<file path="config.mk">
export PLATFORM = asap7
export DESIGN_NAME = axil_upi_bridge
export DESIGN_NICKNAME = d
export VERILOG_FILES = /design/src/rtl/axil_upi_pkg.sv /design/src/rtl/axil_upi_tmo.sv /design/src/rtl/axil_upi_bridge.sv
export SDC_FILE = /design/constraint.sdc
export NUM_CORES = 1
export LEC_CHECK = 0
export BUFFER_PORTS_ARGS = -buffer_cell BUFx4_ASAP7_75t_R
export CORE_MARGIN = 3
export CORE_UTILIZATION = 40
export CORNER = BC
export CTS_CLUSTER_SIZE = 8
export DETAILED_ROUTE_END_ITERATION = 6
export GPL_ROUTABILITY_DRIVEN = 1
export PLACE_DENSITY = 0.72
export SYNTH_ARGS = -nofsm -noshare
export SYNTH_HDL_FRONTEND = slang
export SYNTH_SLANG_ARGS = --single-unit
export TNS_END_PERCENT = 1
</file>
<file path="constraint.sdc">
# times in ps, capacitances in fF
create_clock -name clk -period 217 [get_ports clk]
set_clock_uncertainty 5 [all_clocks]
set_input_delay 0 -clock clk [delete_from_list [all_inputs] [get_ports clk]]
set_output_delay 0 -clock clk [all_outputs]
set_load 2 [all_outputs]
</file>
<file path="src/rtl/axil_upi_pkg.sv">
// ---------------------------------------------------------------------------
// axil_upi_pkg : shared response codes, FSM encodings and defaults. Rev 1.0
// ---------------------------------------------------------------------------
`default_nettype none

package axil_upi_pkg;
  localparam logic [1:0] RESP_OKAY   = 2'b00;
  localparam logic [1:0] RESP_SLVERR = 2'b10;
  localparam logic [1:0] RESP_DECERR = 2'b11;

  localparam logic [2:0] ST_IDLE    = 3'd0;
  localparam logic [2:0] ST_WR_ACC  = 3'd1;
  localparam logic [2:0] ST_RD_ACC  = 3'd2;
  localparam logic [2:0] ST_WR_RESP = 3'd3;
  localparam logic [2:0] ST_RD_RESP = 3'd4;

  localparam logic [31:0] TIMEOUT_D_DEF = 32'hCAFE_CAFE;
endpackage

`default_nettype wire

</file>
<file path="src/rtl/axil_upi_tmo.sv">
// ---------------------------------------------------------------------------
// axil_upi_tmo : access timeout counter, fires after 2**TIMEOUT_W-1 cycles. Rev 1.0
// ---------------------------------------------------------------------------
`default_nettype none

module axil_upi_tmo #(
  parameter int TIMEOUT_W = 8
) (
  input  logic clk,
  input  logic rst_n,
  input  logic clr,
  input  logic run,
  output logic expire,
  output logic tmo_evt
);
  localparam logic [TIMEOUT_W-1:0] CNT_ONE = TIMEOUT_W'(1);
  localparam logic [TIMEOUT_W-1:0] CNT_MAX = {TIMEOUT_W{1'b1}};
  localparam logic [TIMEOUT_W-1:0] CNT_PRE = CNT_MAX - CNT_ONE;

  logic [TIMEOUT_W-1:0] r_cnt;

  // The counter lands on all-ones at the very edge that ends the access.
  assign expire = run && (r_cnt == CNT_PRE);

  always_ff @(posedge clk or negedge rst_n) begin
    if (!rst_n) begin
      r_cnt   <= '0;
      tmo_evt <= 1'b0;
    end else begin
      tmo_evt <= expire;
      if (clr) begin
        r_cnt <= '0;
      end else if (run && (r_cnt != CNT_MAX)) begin
        r_cnt <= r_cnt + CNT_ONE;
      end
    end
  end
endmodule

`default_nettype wire

</file>
<file path="src/rtl/axil_upi_bridge.sv">
// ---------------------------------------------------------------------------
// axil_upi_bridge : AXI4-Lite slave to UPI bridge; option AXIL_UPI_RANGE_CHK_EN. Rev 1.0
// ---------------------------------------------------------------------------
`default_nettype none

module axil_upi_bridge
  import axil_upi_pkg::*;
#(
  parameter int                  AXI_ADDR  = 32,
  parameter int                  AXI_DATW  = 32,
  parameter int                  G_CPUA    = AXI_ADDR - $clog2(AXI_DATW / 8),
  parameter int                  TIMEOUT_W = 8,
  parameter logic [31:0]         TIMEOUT_D = TIMEOUT_D_DEF,
  parameter logic [G_CPUA-1:0]   UPA_MAX   = {G_CPUA{1'b1}}
) (
  input  logic                  clk,
  input  logic                  rst_n,
  input  logic [AXI_ADDR-1:0]   s_axi_awaddr,
  input  logic                  s_axi_awvalid,
  output logic                  s_axi_awready,
  input  logic [AXI_DATW-1:0]   s_axi_wdata,
  input  logic [AXI_DATW/8-1:0] s_axi_wstrb,
  input  logic                  s_axi_wvalid,
  output logic                  s_axi_wready,
  output logic [1:0]            s_axi_bresp,
  output logic                  s_axi_bvalid,
  input  logic                  s_axi_bready,
  input  logic [AXI_ADDR-1:0]   s_axi_araddr,
  input  logic                  s_axi_arvalid,
  output logic                  s_axi_arready,
  output logic [AXI_DATW-1:0]   s_axi_rdata,
  output logic [1:0]            s_axi_rresp,
  output logic                  s_axi_rvalid,
  input  logic                  s_axi_rready,
  output logic [G_CPUA-1:0]     upa,
  output logic                  upen,
  output logic                  upws,
  output logic                  uprs,
  output logic [AXI_DATW/8-1:0] upbe,
  output logic [AXI_DATW-1:0]   updi,
  input  logic [AXI_DATW-1:0]   updo,
  input  logic                  uprdy,
  output logic                  tmo_evt
);
  localparam int                ADDR_LSB = $clog2(AXI_DATW / 8);
  localparam logic [AXI_DATW-1:0] TMO_FILL = {(AXI_DATW / 32){TIMEOUT_D}};

  logic [2:0]        r_state;
  logic              r_last_wr;
  logic              w_idle;
  logic              w_wr_cand;
  logic              w_rd_cand;
  logic              w_grant_wr;
  logic              w_grant_rd;
  logic              w_in_acc;
  logic              w_expire;
  logic              w_done;
  logic              w_range_err;
  logic [G_CPUA-1:0] w_grant_word;
  logic [1:0]        w_done_resp;
  logic              unused_addr_lsbs;

  assign unused_addr_lsbs = ^{s_axi_awaddr[ADDR_LSB-1:0], s_axi_araddr[ADDR_LSB-1:0]};

  assign w_idle     = (r_state == ST_IDLE);
  assign w_wr_cand  = s_axi_awvalid & s_axi_wvalid;
  assign w_rd_cand  = s_axi_arvalid;
  // On a collision the type not served last wins; reset leaves "write" as last.
  assign w_grant_rd = w_idle & w_rd_cand & (~w_wr_cand | r_last_wr);
  assign w_grant_wr = w_idle & w_wr_cand & ~w_grant_rd;

  assign w_grant_word = w_grant_rd ? s_axi_araddr[AXI_ADDR-1:ADDR_LSB]
                                   : s_axi_awaddr[AXI_ADDR-1:ADDR_LSB];

`ifdef AXIL_UPI_RANGE_CHK_EN
  assign w_range_err = (w_grant_word > UPA_MAX);
`else
  assign w_range_err = 1'b0;
`endif

  assign w_in_acc    = (r_state == ST_WR_ACC) || (r_state == ST_RD_ACC);
  assign w_done      = w_in_acc & (uprdy | w_expire);
  assign w_done_resp = uprdy ? RESP_OKAY : RESP_SLVERR;

  assign s_axi_awready = w_grant_wr;
  assign s_axi_wready  = w_grant_wr;
  assign s_axi_arready = w_grant_rd;
  assign s_axi_bvalid  = (r_state == ST_WR_RESP);
  assign s_axi_rvalid  = (r_state == ST_RD_RESP);
  assign upen          = w_in_acc;
  assign upws          = (r_state == ST_WR_ACC);
  assign uprs          = (r_state == ST_RD_ACC);

  // uprdy wins over a same-cycle timeout, so it also stops the counter.
  axil_upi_tmo #(
    .TIMEOUT_W (TIMEOUT_W)
  ) u_tmo (
    .clk     (clk),
    .rst_n   (rst_n),
    .clr     (w_grant_wr | w_grant_rd),
    .run     (w_in_acc & ~uprdy),
    .expire  (w_expire),
    .tmo_evt (tmo_evt)
  );

  always_ff @(posedge clk or negedge rst_n) begin
    if (!rst_n) begin
      r_state     <= ST_IDLE;
      r_last_wr   <= 1'b1;
      upa         <= '0;
      upbe        <= '0;
      updi        <= '0;
      s_axi_bresp <= RESP_OKAY;
      s_axi_rresp <= RESP_OKAY;
      s_axi_rdata <= '0;
    end else begin
      case (r_state)
        ST_IDLE: begin
          if (w_grant_wr) begin
            upa       <= w_grant_word;
            updi      <= s_axi_wdata;
            upbe      <= s_axi_wstrb;
            r_last_wr <= 1'b1;
            if (w_range_err) begin
              s_axi_bresp <= RESP_DECERR;
              r_state     <= ST_WR_RESP;
            end else begin
              r_state <= ST_WR_ACC;
            end
          end else if (w_grant_rd) begin
            upa       <= w_grant_word;
            r_last_wr <= 1'b0;
            if (w_range_err) begin
              s_axi_rresp <= RESP_DECERR;
              s_axi_rdata <= '0;
              r_state     <= ST_RD_RESP;
            end else begin
              r_state <= ST_RD_ACC;
            end
          end
        end
        ST_WR_ACC: begin
          if (w_done) begin
            s_axi_bresp <= w_done_resp;
            r_state     <= ST_WR_RESP;
          end
        end
        ST_RD_ACC: begin
          if (w_done) begin
            s_axi_rresp <= w_done_resp;
            s_axi_rdata <= uprdy ? updo : TMO_FILL;
            r_state     <= ST_RD_RESP;
          end
        end
        ST_WR_RESP: begin
          if (s_axi_bready) r_state <= ST_IDLE;
        end
        ST_RD_RESP: begin
          if (s_axi_rready) r_state <= ST_IDLE;
        end
        default: r_state <= ST_IDLE;
      endcase
    end
  end
endmodule

`default_nettype wire
</file>
==> results of run 1 <==
## power groups by stage
stage	logic (mW)	registers [mW]	clock network (mW)
finish	2.98	1.59	0.929
global route	3.10	1.61	0.959
CTS	2.73	1.58	0.929
detailed placement	2.39	1.59	0
global placement	2.38	1.59	0
floorplan	1.45	1.57	0
## worst max-delay path: cells and delay by family (launching register included)
kind / cells / cell delay, ps
DFF: 1 / 48
and+or+nand+nor: 3 / 63
buffers and inverters: 3 / 49
AOI/OAI and AO/OA: 2 / 34
## sequential cells by signal (all words and copies together) (netlist names)
| register | cells |
|---|---|
| s_axi_bresp | 1 |
| s_axi_rdata | 32 |
| r_state | 3 |
| u_tmo.tmo_evt | 1 |
| r_last_wr | 1 |
| updi | 32 |
| upbe | 4 |
| u_tmo.r_cnt | 8 |
| upa | 30 |
| s_axi_rresp | 1 |
## how the worst max path moves through the flow
stage	start	end	slack (ps)	depth (start not counted)
2_1_floorplan	r_state[0]	u_tmo.r_cnt[4]	8	6
3_3_place_gp	u_tmo.r_cnt[1]	u_tmo.r_cnt[4]	16	5
3_5_place_dp	u_tmo.r_cnt[1]	u_tmo.r_cnt[4]	14	5
4_1_cts	r_state[1]	s_axi_wready	-1	4
5_1_grt	r_state[2]	upa[10]	-6	8
6_report	r_state[2]	upa[10]	-3	8
## layout make-up
cell class / count / share of cell area
Tie cell: 115 / 0.0331
Clock inverter: 8 / 0.00393
Tap cell: 102 / 0.0196
Inverter: 133 / 0.0384
Sequential cell: 113 / 0.282
Timing Repair Buffer: 743 / 0.414
Multi-Input combinational cell: 256 / 0.180
Clock buffer: 24 / 0.0293
## cell families (layout without fill, tap and decap cells)
group	count (synthesis)	count (layout)	share of synthesized area
compound gates	143	143	0.211
xor+xnor	3	3	0.00630
buf+inv	168	908	0.110
flops	113	113	0.544
other cells	2	115	0.00111
simple gates	110	110	0.127
## placed cells by master (no fill, tap or decap), types with 7 or more instances in the layout
cell type / synthesis / routed
AO21x1_ASAP7_75t_R: 39 / 39
AO221x1_ASAP7_75t_R: 29 / 29
AO32x1_ASAP7_75t_R: 10 / 10
AOI22x1_ASAP7_75t_R: 22 / 22
BUFx10_ASAP7_75t_R: 0 / 17
BUFx2_ASAP7_75t_R: 26 / 460
BUFx3_ASAP7_75t_R: 5 / 29
BUFx4_ASAP7_75t_R: 0 / 244
BUFx6f_ASAP7_75t_R: 2 / 10
DFFASRHQNx1_ASAP7_75t_R: 113 / 113
INVx1_ASAP7_75t_R: 133 / 131
INVx3_ASAP7_75t_R: 0 / 7
NAND2x1_ASAP7_75t_R: 9 / 8
NOR2x1_ASAP7_75t_R: 69 / 69
OA21x2_ASAP7_75t_R: 30 / 30
TIEHIx1_ASAP7_75t_R: 1 / 113
## synth_stat cells (all sizes together)
| master | n | area share |
|---|---|---|
| OR5 | 2 | 0.0030 |
| AOI22 | 22 | 0.041 |
| XOR2 | 1 | 0.0020 |
| OR4 | 4 | 0.0052 |
| TIEHI | 1 | 0.00056 |
| NOR3 | 2 | 0.0041 |
| AO21 | 39 | 0.043 |
| XNOR2 | 2 | 0.0043 |
| OAI21 | 3 | 0.0044 |
| AO221 | 29 | 0.054 |
| OR2 | 5 | 0.0056 |
| AO32 | 10 | 0.015 |
| NAND2 | 9 | 0.010 |
| AND2 | 7 | 0.0093 |
| TIELO | 1 | 0.00056 |
| OA211 | 5 | 0.0074 |
| DFFASRHQN | 113 | 0.54 |
| OR3 | 5 | 0.0056 |
| AOI21 | 5 | 0.0074 |
| BUF | 35 | 0.036 |
| INV | 133 | 0.074 |
| NOR2 | 69 | 0.077 |
| AND3 | 7 | 0.0080 |
| OA21 | 30 | 0.039 |
## stage by stage
stage	hold WS, ps	util	setup WS [ps]	area (um2)
6_report	-22.3	0.790	-2.60	152
3_5_place_dp	14.0	0.579	14.1	111
5_1_grt	-25.6	0.790	-6.23	152
3_3_place_gp	13.7	0.579	15.7	111
4_1_cts	-47.5	0.687	-1.34	132
2_1_floorplan	-30.8	-	8.22	83.6
## per-layer routing
metal	routed length [um]	share of wire	vias up
M3	1590	0.48	765
M2	912	0.28	4614
M4	482	0.15	174
M5	301	0.092	4
M6	0	0	2
M7	2	0.00061	-
M1	-	-	3297
## what timing repair did
item,CTS,global route
setup endpoints to repair,4,11
endpoints found under the hold margin,186,166
hold buffers,207,250
setup buffers,6,10
pin swaps,1,3
resized for setup,4,12
gates cloned,0,1
==> results.txt, run 1 <==
----------------------------------------------------
[Detailed routing]
  Iteration-0 DRC count of the detailed router ... 240
  Detail-routed net length per standard cell ... about 2.2 um
  Post-detailed-route count of antenna-violating nets ... 0
  Via count of the routed design ... 8856
  # DRC ... 0
  DRT Pass-1 Iters ... 5
  Overall routed net length ... 3290 um
  Mean number of vias per cell ... 5.93

[Die]
  Vertical die dimension ... 20.0 um
  Starting utilization of the core area ... 0.409
  Floorplan row count ... 51
  Core Footprint ... 193 um2
  Total die area ... 401 um2
  Width of the chip ... 20.0 um
  Top-Level Pins ... 251

[STA]
  Headroom to the max-slew limit ... 0.422
  Slack of the critical path ... -2.60 ps
  Pin slew with the least headroom to its limit ... around 190 ps
  Worst Hold Slack ... -22.3 ps
  Setup TNS ... -5.00 ps
  Min Clock Period, post-route ... roughly 220 ps
  Hold violation total from the final report ... 38
  Fraction of the cycle the final worst path needs ... 1.01
  Max-slew violations ... 0
  Setup Viol. Count Final ... 2
  Upper clock frequency limit ... roughly 4.6 GHz
  Setup repair after global routing missed its margin ... true

[Power]
  Max rail drop VDD ... 11.1 mV
  Sequential share of power ... 0.290
  Switching fraction of total power ... 0.339
  Relative contribution of the clock network to total power ... 0.169
  Post-route total power ... around 5.5 mW
  Leakage ... 80.8 nW
  Pint ... 3.64 mW
  Combinational cell fraction of total power ... 0.541
  Power per unit of standard cell area ... 36200 mW/mm2
  Net load switching power ... 1.87 mW

[Worst setup path]
  Most common cell on crit path ... BUFx3_ASAP7_75t_R
  Data required time at the worst endpoint ... 257 ps
  Sort of element at the start of the critical path ... flip-flop
  Critical register-to-register path endpoint ... upa[10]
  Slowest-stage cell, CP ... DFFASRHQNx1_ASAP7_75t_R
  Worst r2r src ... r_state[2]
  Type of element capturing the critical path ... flip-flop
  Worst R2R Setup Slack ... -3 ps
  Worst EP arrival ... 260 ps
  Critical path start-end classification ... flip-flop to flip-flop
  Peak per-stage delay on the critical path ... ~48 ps
  Worst-path maximum fanout ... 21
  Worst Reg-to-Reg Cells ... 8
  Cell Chain, Critical Path ... AND3x4 -> BUFx3 -> BUFx3 -> AND2x6 -> BUFx6f -> NOR2x1 -> AO221x1 -> OA21x2

[CTS]
  Maximum level of the CTS H-tree ... 4
  Buffer cell driving the clock tree root ... BUFx4_ASAP7_75t_R
  Clock Tree Buf Depth ... 2
  Clk Latency, worst-skew pair ... 61 ps
  Clock Sinks ... 113
  Clock edge transition at the registers on the reported setup and hold paths ... 11 ps
  Clock tree from TritonCTS ... done
  TritonCTS buffer count ... 17

[Final layout]
  Ratio of cells with drive above 1 in the final layout ... 0.596
  Area growth from synthesis to layout ... 93.3%
  Number of nets in the layout ... 1519
  Fin cells ... 1494
  Count of fill cells added during filler insertion ... around 730
  Sequential cell area in the final layout ... 42.8 um2
  Area taken by multi-input logic gates ... 27.4 um2
  Antenna fix cells ... 0

[Worst hold path]
  Endpoint of the worst hold path ... upa[0]
  Worst Hold Class ... input pin to flip-flop
  Worst hold path depth ... 4
  Hold Crit Start ... s_axi_araddr[2]

[Global routing]
  Most congested layer reported by global routing ... M3
  M4 GRT Util ... 0.0568
  Overall global routing resource usage ... 0.0790
  Global-route wire length before repair ... just under 4000 um
  Via count of the first global-routing pass ... 6979
  Global routing M2 resource utilization ... 0.141
  GR Overflow Total ... 0
  M3 track demand over resource in global routing ... 0.143
  Largest net degree at the start of global routing ... 58

[Yosys]
  Mean Syn Cell Area ... roughly 0.15 um2
  Flop and latch count out of synthesis ... around 110
  Cell Area, Synth ... 78.7 um2
  Count of cell types in the netlist ... 30
  Sequential cell area fraction in the yosys report ... 0.544
  Syn. warnings ... 1
  Post-synthesis instance total ... 539

[Place]
  Detailed placement HPWL ... 1940 um
  Final GP Congestion ... roughly 0.54
  Port Buffers ... 244
  Cell total after placement ... around 990

[Outcome]
  Status ... finished, violations left
  Violations in the final reports ... negative hold slack, negative setup slack

[Job]
  Max-cap viol count ... 0

----------------------------------------------------
Power figures use the tool's default switching activity.
==> inputs of run 2 (changes only) <==
--- a/config.mk
+++ b/config.mk
@@ -13,6 +13,8 @@
 export DETAILED_ROUTE_END_ITERATION = 6
 export GPL_ROUTABILITY_DRIVEN = 1
 export PLACE_DENSITY = 0.72
+export RECOVER_POWER = 100
+export SLEW_MARGIN = 0
 export SYNTH_ARGS = -nofsm -noshare
 export SYNTH_HDL_FRONTEND = slang
 export SYNTH_SLANG_ARGS = --single-unit
==> results.txt, run 2 (synthesis gave the netlist of run 1 again) <==
----------------------------------------------------
[Worst setup path]
  Worst R2R Setup Slack ... -2 ps (about the same)
  First element of the critical path ... r_state[2]
  Worst-path maximum fanout ... 21 (unchanged)
  Sort of element at the start of the critical path ... flip-flop
  Data required time at the worst endpoint ... 257 ps (about the same)
  Critical register-to-register path endpoint ... upa[10]
  Worst Reg-to-Reg Cells ... 8 (unchanged)
  Capture point of the critical path ... upa[10]
  Worst r2r src ... r_state[2]
  Worst EP arrival ... 260 ps (about the same)
  Critical path start-end classification ... flip-flop to flip-flop
  Type of element capturing the critical path ... flip-flop

[CTS]
  Clock Sinks ... 113 (unchanged)
  Clock tree from TritonCTS ... done
  Buffer cell driving the clock tree root ... BUFx4_ASAP7_75t_R
  Clock Tree Buf Depth ... 2 (unchanged)
  Clk Latency, worst-skew pair ... 61 ps (about the same)
  TritonCTS buffer count ... 17 (unchanged)
  Maximum level of the CTS H-tree ... 4 (unchanged)
  Clock edge transition at the registers on the reported setup and hold paths ... 11 ps (about the same)

[Detailed routing]
  Via count of the routed design ... 8874 (+0.20%)
  Mean number of vias per cell ... 5.94 (+0.20%)
  # DRC ... 0 (unchanged)
  Iteration-0 DRC count of the detailed router ... 245 (+2.1%)
  Routed length on M2 ... 903 um (-0.99%)
  Overall routed net length ... 3290 um (unchanged)
  Post-detailed-route count of antenna-violating nets ... 0 (unchanged)
  Detail-routed net length per standard cell ... 2.20 um (unchanged)
  M3 WL post-DR ... 1590 um (-0.13%)
  M4 WL ... 488 um (+1.2%)
  DRT Pass-1 Iters ... 4 (-1)

[Final layout]
  Fin cells ... 1494 (unchanged)
  Area growth from synthesis to layout ... 93.0%
  Antenna fix cells ... 0 (unchanged)
  Leading cell type in the layout, fill and taps excluded ... BUFx2_ASAP7_75t_R
  Count of fill cells added during filler insertion ... 735 (+0.55%)
  Top library cells by usage in the layout, fill and taps aside ... BUFx2_ASAP7_75t_R, BUFx4_ASAP7_75t_R, INVx1_ASAP7_75t_R
  Ratio of cells with drive above 1 in the final layout ... 0.596 (unchanged)
  Sequential cell area in the final layout ... 42.8 um2 (unchanged)
  Registers with the most flip-flops ... s_axi_rdata x32, updi x32, upa x30
  Area taken by multi-input logic gates ... 27.4 um2 (unchanged)
  Number of nets in the layout ... 1519 (unchanged)

[Die]
  Starting utilization of the core area ... 0.409 (unchanged)
  Top-Level Pins ... 251 (unchanged)
  Vertical die dimension ... 20.0 um (unchanged)
  Floorplan row count ... 51 (unchanged)
  Total die area ... 401 um2 (unchanged)
  Width of the chip ... 20.0 um (unchanged)
  Core Footprint ... 193 um2 (unchanged)

[Global routing]
  Via count of the first global-routing pass ... 6979 (unchanged)
  Overall global routing resource usage ... 0.0790 (unchanged)
  GR Overflow Total ... 0 (unchanged)
  Largest net degree at the start of global routing ... 58 (unchanged)
  Global-route wire length before repair ... 3960 um (unchanged)

[STA]
  Upper clock frequency limit ... 4.56 GHz (about the same)
  Max-slew violations ... 0 (unchanged)
  Setup repair after global routing missed its margin ... true
  Setup Viol. Count Final ... 2 (unchanged)
  Worst Hold Slack ... -22.0 ps (+0.233 ps)
  Fraction of the cycle the final worst path needs ... 1.01 (about the same)
  Headroom to the max-slew limit ... 0.425 (+0.00283)
  Hold violation total from the final report ... 37 (-2.6%)
  Min Clock Period, post-route ... 219 ps (-0.124 ps)
  Slack of the critical path ... -2.48 ps (+0.124 ps)
  Pin slew with the least headroom to its limit ... 184 ps (-0.905 ps)

[Worst hold path]
  Worst Hold Class ... input pin to flip-flop
  Worst hold path depth ... 4 (unchanged)
  Hold Crit Start ... s_axi_araddr[2]

[Place]
  Final GP Congestion ... 0.539 (unchanged)
  Pre-CTS WS ... 14.1 ps (unchanged)
  Cell total after placement ... 988 (unchanged)
  Port Buffers ... 244 (unchanged)
  Detailed placement HPWL ... 1940 um (unchanged)

[Power]
  Leakage ... 80.5 nW (-0.35%)
  Power per unit of standard cell area ... 36200 mW/mm2 (about the same)
  Max rail drop VDD ... 11.0 mV (-0.43%)

[Job]
  Max-cap viol count ... 0 (unchanged)

[Outcome]
  Status ... finished, violations left
  Violations in the final reports ... negative hold slack, negative setup slack

----------------------------------------------------
## run 2: layer usage
layer,track usage,up-vias
M6,0,0
M5,0.0526,2
M4,0.0568,180
M3,0.143,805
M1,-,3297
M7,0,-
M2,0.141,4590
## run 2: critical path, cell delays in order (launching register included)
cell and delay [ps]:
DFFASRHQNx1_ASAP7_75t_R 48, AND3x4_ASAP7_75t_R 27, BUFx3_ASAP7_75t_R 14, BUFx3_ASAP7_75t_R 13, AND2x6_ASAP7_75t_R 24, BUFx6f_ASAP7_75t_R 22, NOR2x1_ASAP7_75t_R 11, AO221x1_ASAP7_75t_R 17
OA21x2_ASAP7_75t_R 17
## run 2: how the worst min path moves through the flow
stage	to	slack (ps)
floorplan	r_last_wr	-31
global placement	s_axi_rdata[19]	14
detailed placement	s_axi_rdata[25]	14
CTS	upa[16]	-47
global route	upa[0]	-26
finish	upa[0]	-22
## run 2: final cells by class
cell class	count	share of cell area
tap	102	0.0196
clock buffer	24	0.0294
sequential	113	0.282
timing repair buffer	743	0.413
clock inverter	8	0.00394
tie	115	0.0331
multi-input combinational	256	0.180
inverter	133	0.0385
## run 2: through the flow
step	cell area (um2)	power [mW]	utilization	hold slack, ps	setup TNS, ps
3_3_place_gp	111	3.97	0.579	13.7	0
4_1_cts	132	5.24	0.687	-47.5	-1.34
5_1_grt	152	5.67	0.789	-25.6	-34.8
3_5_place_dp	111	3.98	0.579	14.0	0
2_1_floorplan	83.6	3.02	-	-30.8	0
6_report	152	5.50	0.789	-22.0	-4.72
## run 2: timing repair
action                                  4_1_cts  5_1_grt
cloned                                        0        1
pin swaps                                     1        3
hold endpoints to repair                    186      166
setup buffers                                 6       10
endpoints found under the setup margin        4       11
resized for setup                             4       12
hold buffers                                207      250
## run 2: report_power, final
part | internal, mW | switching, mW | total, mW
clock | 0.582 | 0.346 | 0.928
sequential | 1.32 | 0.278 | 1.59
combinational | 1.74 | 1.24 | 2.98
total | 3.64 | 1.86 | 5.50
==> inputs of run 3 (changes only) <==
==> constraint.sdc (replaced) <==
# times in ps, capacitances in fF
create_clock -name clk -period 217 [get_ports clk]
set_clock_uncertainty 5 [all_clocks]
set_input_delay 0 -clock clk [delete_from_list [all_inputs] [get_ports clk]]
set_output_delay 0 -clock clk [all_outputs]
set_load 1 [all_outputs]
==> results.txt, run 3 (synthesis gave the netlist of run 1 again) <==
----------------------------------------------------
[Detailed routing]
  Mean number of vias per cell ... 5.94 (about the same)
  Iteration-0 DRC count of the detailed router ... 158 (-36%)
  Detail-routed net length per standard cell ... 2.22 um (+0.77%)
  Overall routed net length ... 3290 um (about the same)
  Post-detailed-route count of antenna-violating nets ... 0 (unchanged)
  Via count of the routed design ... 8815 (-0.66%)
  # DRC ... 0 (unchanged)
  DRT Pass-1 Iters ... 4 (unchanged)

[Final layout]
  Top library cells by usage in the layout, fill and taps aside ... BUFx2_ASAP7_75t_R, BUFx4_ASAP7_75t_R, INVx1_ASAP7_75t_R
  Ratio of cells with drive above 1 in the final layout ... 0.592 (-0.00322)
  Registers with the most flip-flops ... s_axi_rdata x32, updi x32, upa x30
  Leading cell type in the layout, fill and taps excluded ... BUFx2_ASAP7_75t_R
  Area growth from synthesis to layout ... 92.3%
  Antenna fix cells ... 0 (unchanged)
  Number of nets in the layout ... 1509 (-0.66%)
  Post-route standard cell area excluding fillers ... 151 um2 (-0.39%)

[Die]
  Top-Level Pins ... 251 (unchanged)
  Core Footprint ... 193 um2 (unchanged)
  Width of the chip ... 20.0 um (unchanged)
  Starting utilization of the core area ... 0.409 (unchanged)
  Total die area ... 401 um2 (unchanged)
  Vertical die dimension ... 20.0 um (unchanged)
  Floorplan row count ... 51 (unchanged)

[Global routing]
  GR Overflow Total ... 0 (unchanged)
  Largest net degree at the start of global routing ... 60 (+3.4%)
  Overall global routing resource usage ... 0.0801 (+0.00113)
  Via count of the first global-routing pass ... 7053 (+1.1%)
  Global-route wire length before repair ... 4030 um (+1.7%)

[Worst setup path]
  Number of buffers and inverters on the critical path ... 3 (unchanged)
  Worst r2r src ... r_state[2]
  Cell Chain, Critical Path ... AND3x4 -> OA211x2 -> BUFx12f -> BUFx4f -> NOR2x1 -> AO21x1 -> BUFx2
  Worst EP arrival ... 257 ps (-3 ps)
  Slowest-stage cell, CP ... DFFASRHQNx1_ASAP7_75t_R
  First element of the critical path ... r_state[2]
  Sort of element at the start of the critical path ... flip-flop
  Peak per-stage delay on the critical path ... 47 ps (about the same)
  Family with the most delay on the worst path ... buffers and inverters
  Critical path start-end classification ... flip-flop to flip-flop
  Worst-path maximum fanout ... 18 (-14%)
  Data required time at the worst endpoint ... 259 ps (+2 ps)
  Type of element capturing the critical path ... flip-flop

[CTS]
  Clock Tree Buf Depth ... 2 (unchanged)
  Buffer cell driving the clock tree root ... BUFx4_ASAP7_75t_R
  Clock tree from TritonCTS ... done
  Clock Sinks ... 113 (unchanged)
  TritonCTS buffer count ... 17 (unchanged)
  Clk Latency, worst-skew pair ... 62 ps (+2 ps)
  Clock edge transition at the registers on the reported setup and hold paths ... 11 ps (about the same)
  Maximum level of the CTS H-tree ... 4 (unchanged)

[Power]
  Power per unit of standard cell area ... 35700 mW/mm2 (-1.4%)
  Max rail drop VDD ... 9.96 mV (-9.5%)
  Combinational cell fraction of total power ... 0.518 (-0.023)
  Sequential share of power ... 0.296 (+0.006)
  Switching fraction of total power ... 0.319 (-0.0194)
  Pint ... 3.67 mW (+1.1%)
  Net load switching power ... 1.72 mW (-7.5%)
  Leakage ... 80.1 nW (-0.53%)
  Relative contribution of the clock network to total power ... 0.187 (+0.018)

[Place]
  Placed cell area ... 111 um2 (about the same)
  Detailed placement HPWL ... 1950 um (+0.80%)
  Final GP Congestion ... 0.543 (+0.82%)
  Port Buffers ... 244 (unchanged)

[STA]
  Setup repair after global routing missed its margin ... true
  Hold violation total from the final report ... 41 (+11%)
  Upper clock frequency limit ... 4.65 GHz (+2.2%)
  Worst Hold Slack ... -24.1 ps (-2.04 ps)
  Setup Viol. Count Final ... 0 (-2)
  Fraction of the cycle the final worst path needs ... 0.990 (-0.0214)
  Min Clock Period, post-route ... 215 ps (-4.65 ps)
  Max-slew violations ... 0 (unchanged)
  Headroom to the max-slew limit ... 0.352 (-0.0724)
  Pin slew with the least headroom to its limit ... 207 ps (+23.2 ps)

[Outcome]
  Violations in the final reports ... negative hold slack
  Status ... finished, violations left

[Worst hold path]
  Worst Hold Class ... input pin to flip-flop
  Hold Crit Start ... s_axi_araddr[5]

[Job]
  Max-cap viol count ... 0 (unchanged)

----------------------------------------------------
[run 3: power groups by stage]
stage	Clock (mW)	Combinational, mW	Sequential, mW
after CTS	1.01	2.58	1.58
after global routing	1.04	2.92	1.61
after detailed placement	0	2.25	1.59
after floorplan	0	1.31	1.57
final	1.01	2.79	1.60
after global placement	0	2.23	1.59
[run 3: final timing paths]
| path | end | slack, ps | depth (start not counted) |
|---|---|---|---|
| max reg2reg | updi[26] | 2 | 7 |
| max | updi[26] | 2 | 7 |
| min reg2reg | s_axi_rresp[1] | 36 | 1 |
| min | upa[3] | -24 | 4 |
| min in group asynchronous | u_tmo.r_cnt[2] | 4 | 6 |
| max in group asynchronous | r_last_wr | 106 | 5 |
[run 3: per-layer routing]
layer / routed length, um / track usage
M2: 930 / 0.148
M3: 1580 / 0.141
M4: 464 / 0.0585
M5: 313 / 0.0513
M6: 0 / 0
M7: 0 / 0
[run 3: repair_timing]
action                                  in CTS  in global routing
endpoints found under the setup margin       4                 33
gates cloned                                 1                  0
hold buffers                               206                249
hold endpoints to repair                   182                188
setup buffers                                7                  0
gates resized for setup                      9                  7
pin swaps                                    2                  4
[run 3: worst reg2reg max path, delay by kind of cell (launching register included)]
family                 cells  stage delay (ps)
AO/OA/AOI/OAI              2               48
buffers and inverters      3               52
flip-flops                 1               47
AND/OR/NAND/NOR            2               49
[run 3: final cells by class]
cell class,count,area [um2]
tie cells,115,5.03
flip-flops and latches,113,42.8
repair buffers,733,61.7
fillers,743,41.3
well taps,102,2.97
clock inverters,6,0.467
clock buffers,25,5.02
multi-input cells,256,27.4
inverters,133,5.86
[run 3: per-stage QoR]
step | setup slack (ps) | power, mW | util | setup TNS, ps | std cells
6_report | 2.18 | 5.40 | 0.786 | 0 | 1483
4_1_cts | -2.11 | 5.17 | 0.691 | -2.11 | 1234
3_5_place_dp | 13.1 | 3.84 | 0.578 | 0 | 989
5_1_grt | -3.61 | 5.57 | 0.786 | -7.30 | 1483
2_1_floorplan | 8.22 | 2.88 | - | 0 | 652
3_3_place_gp | 15.4 | 3.83 | 0.578 | 0 | 989
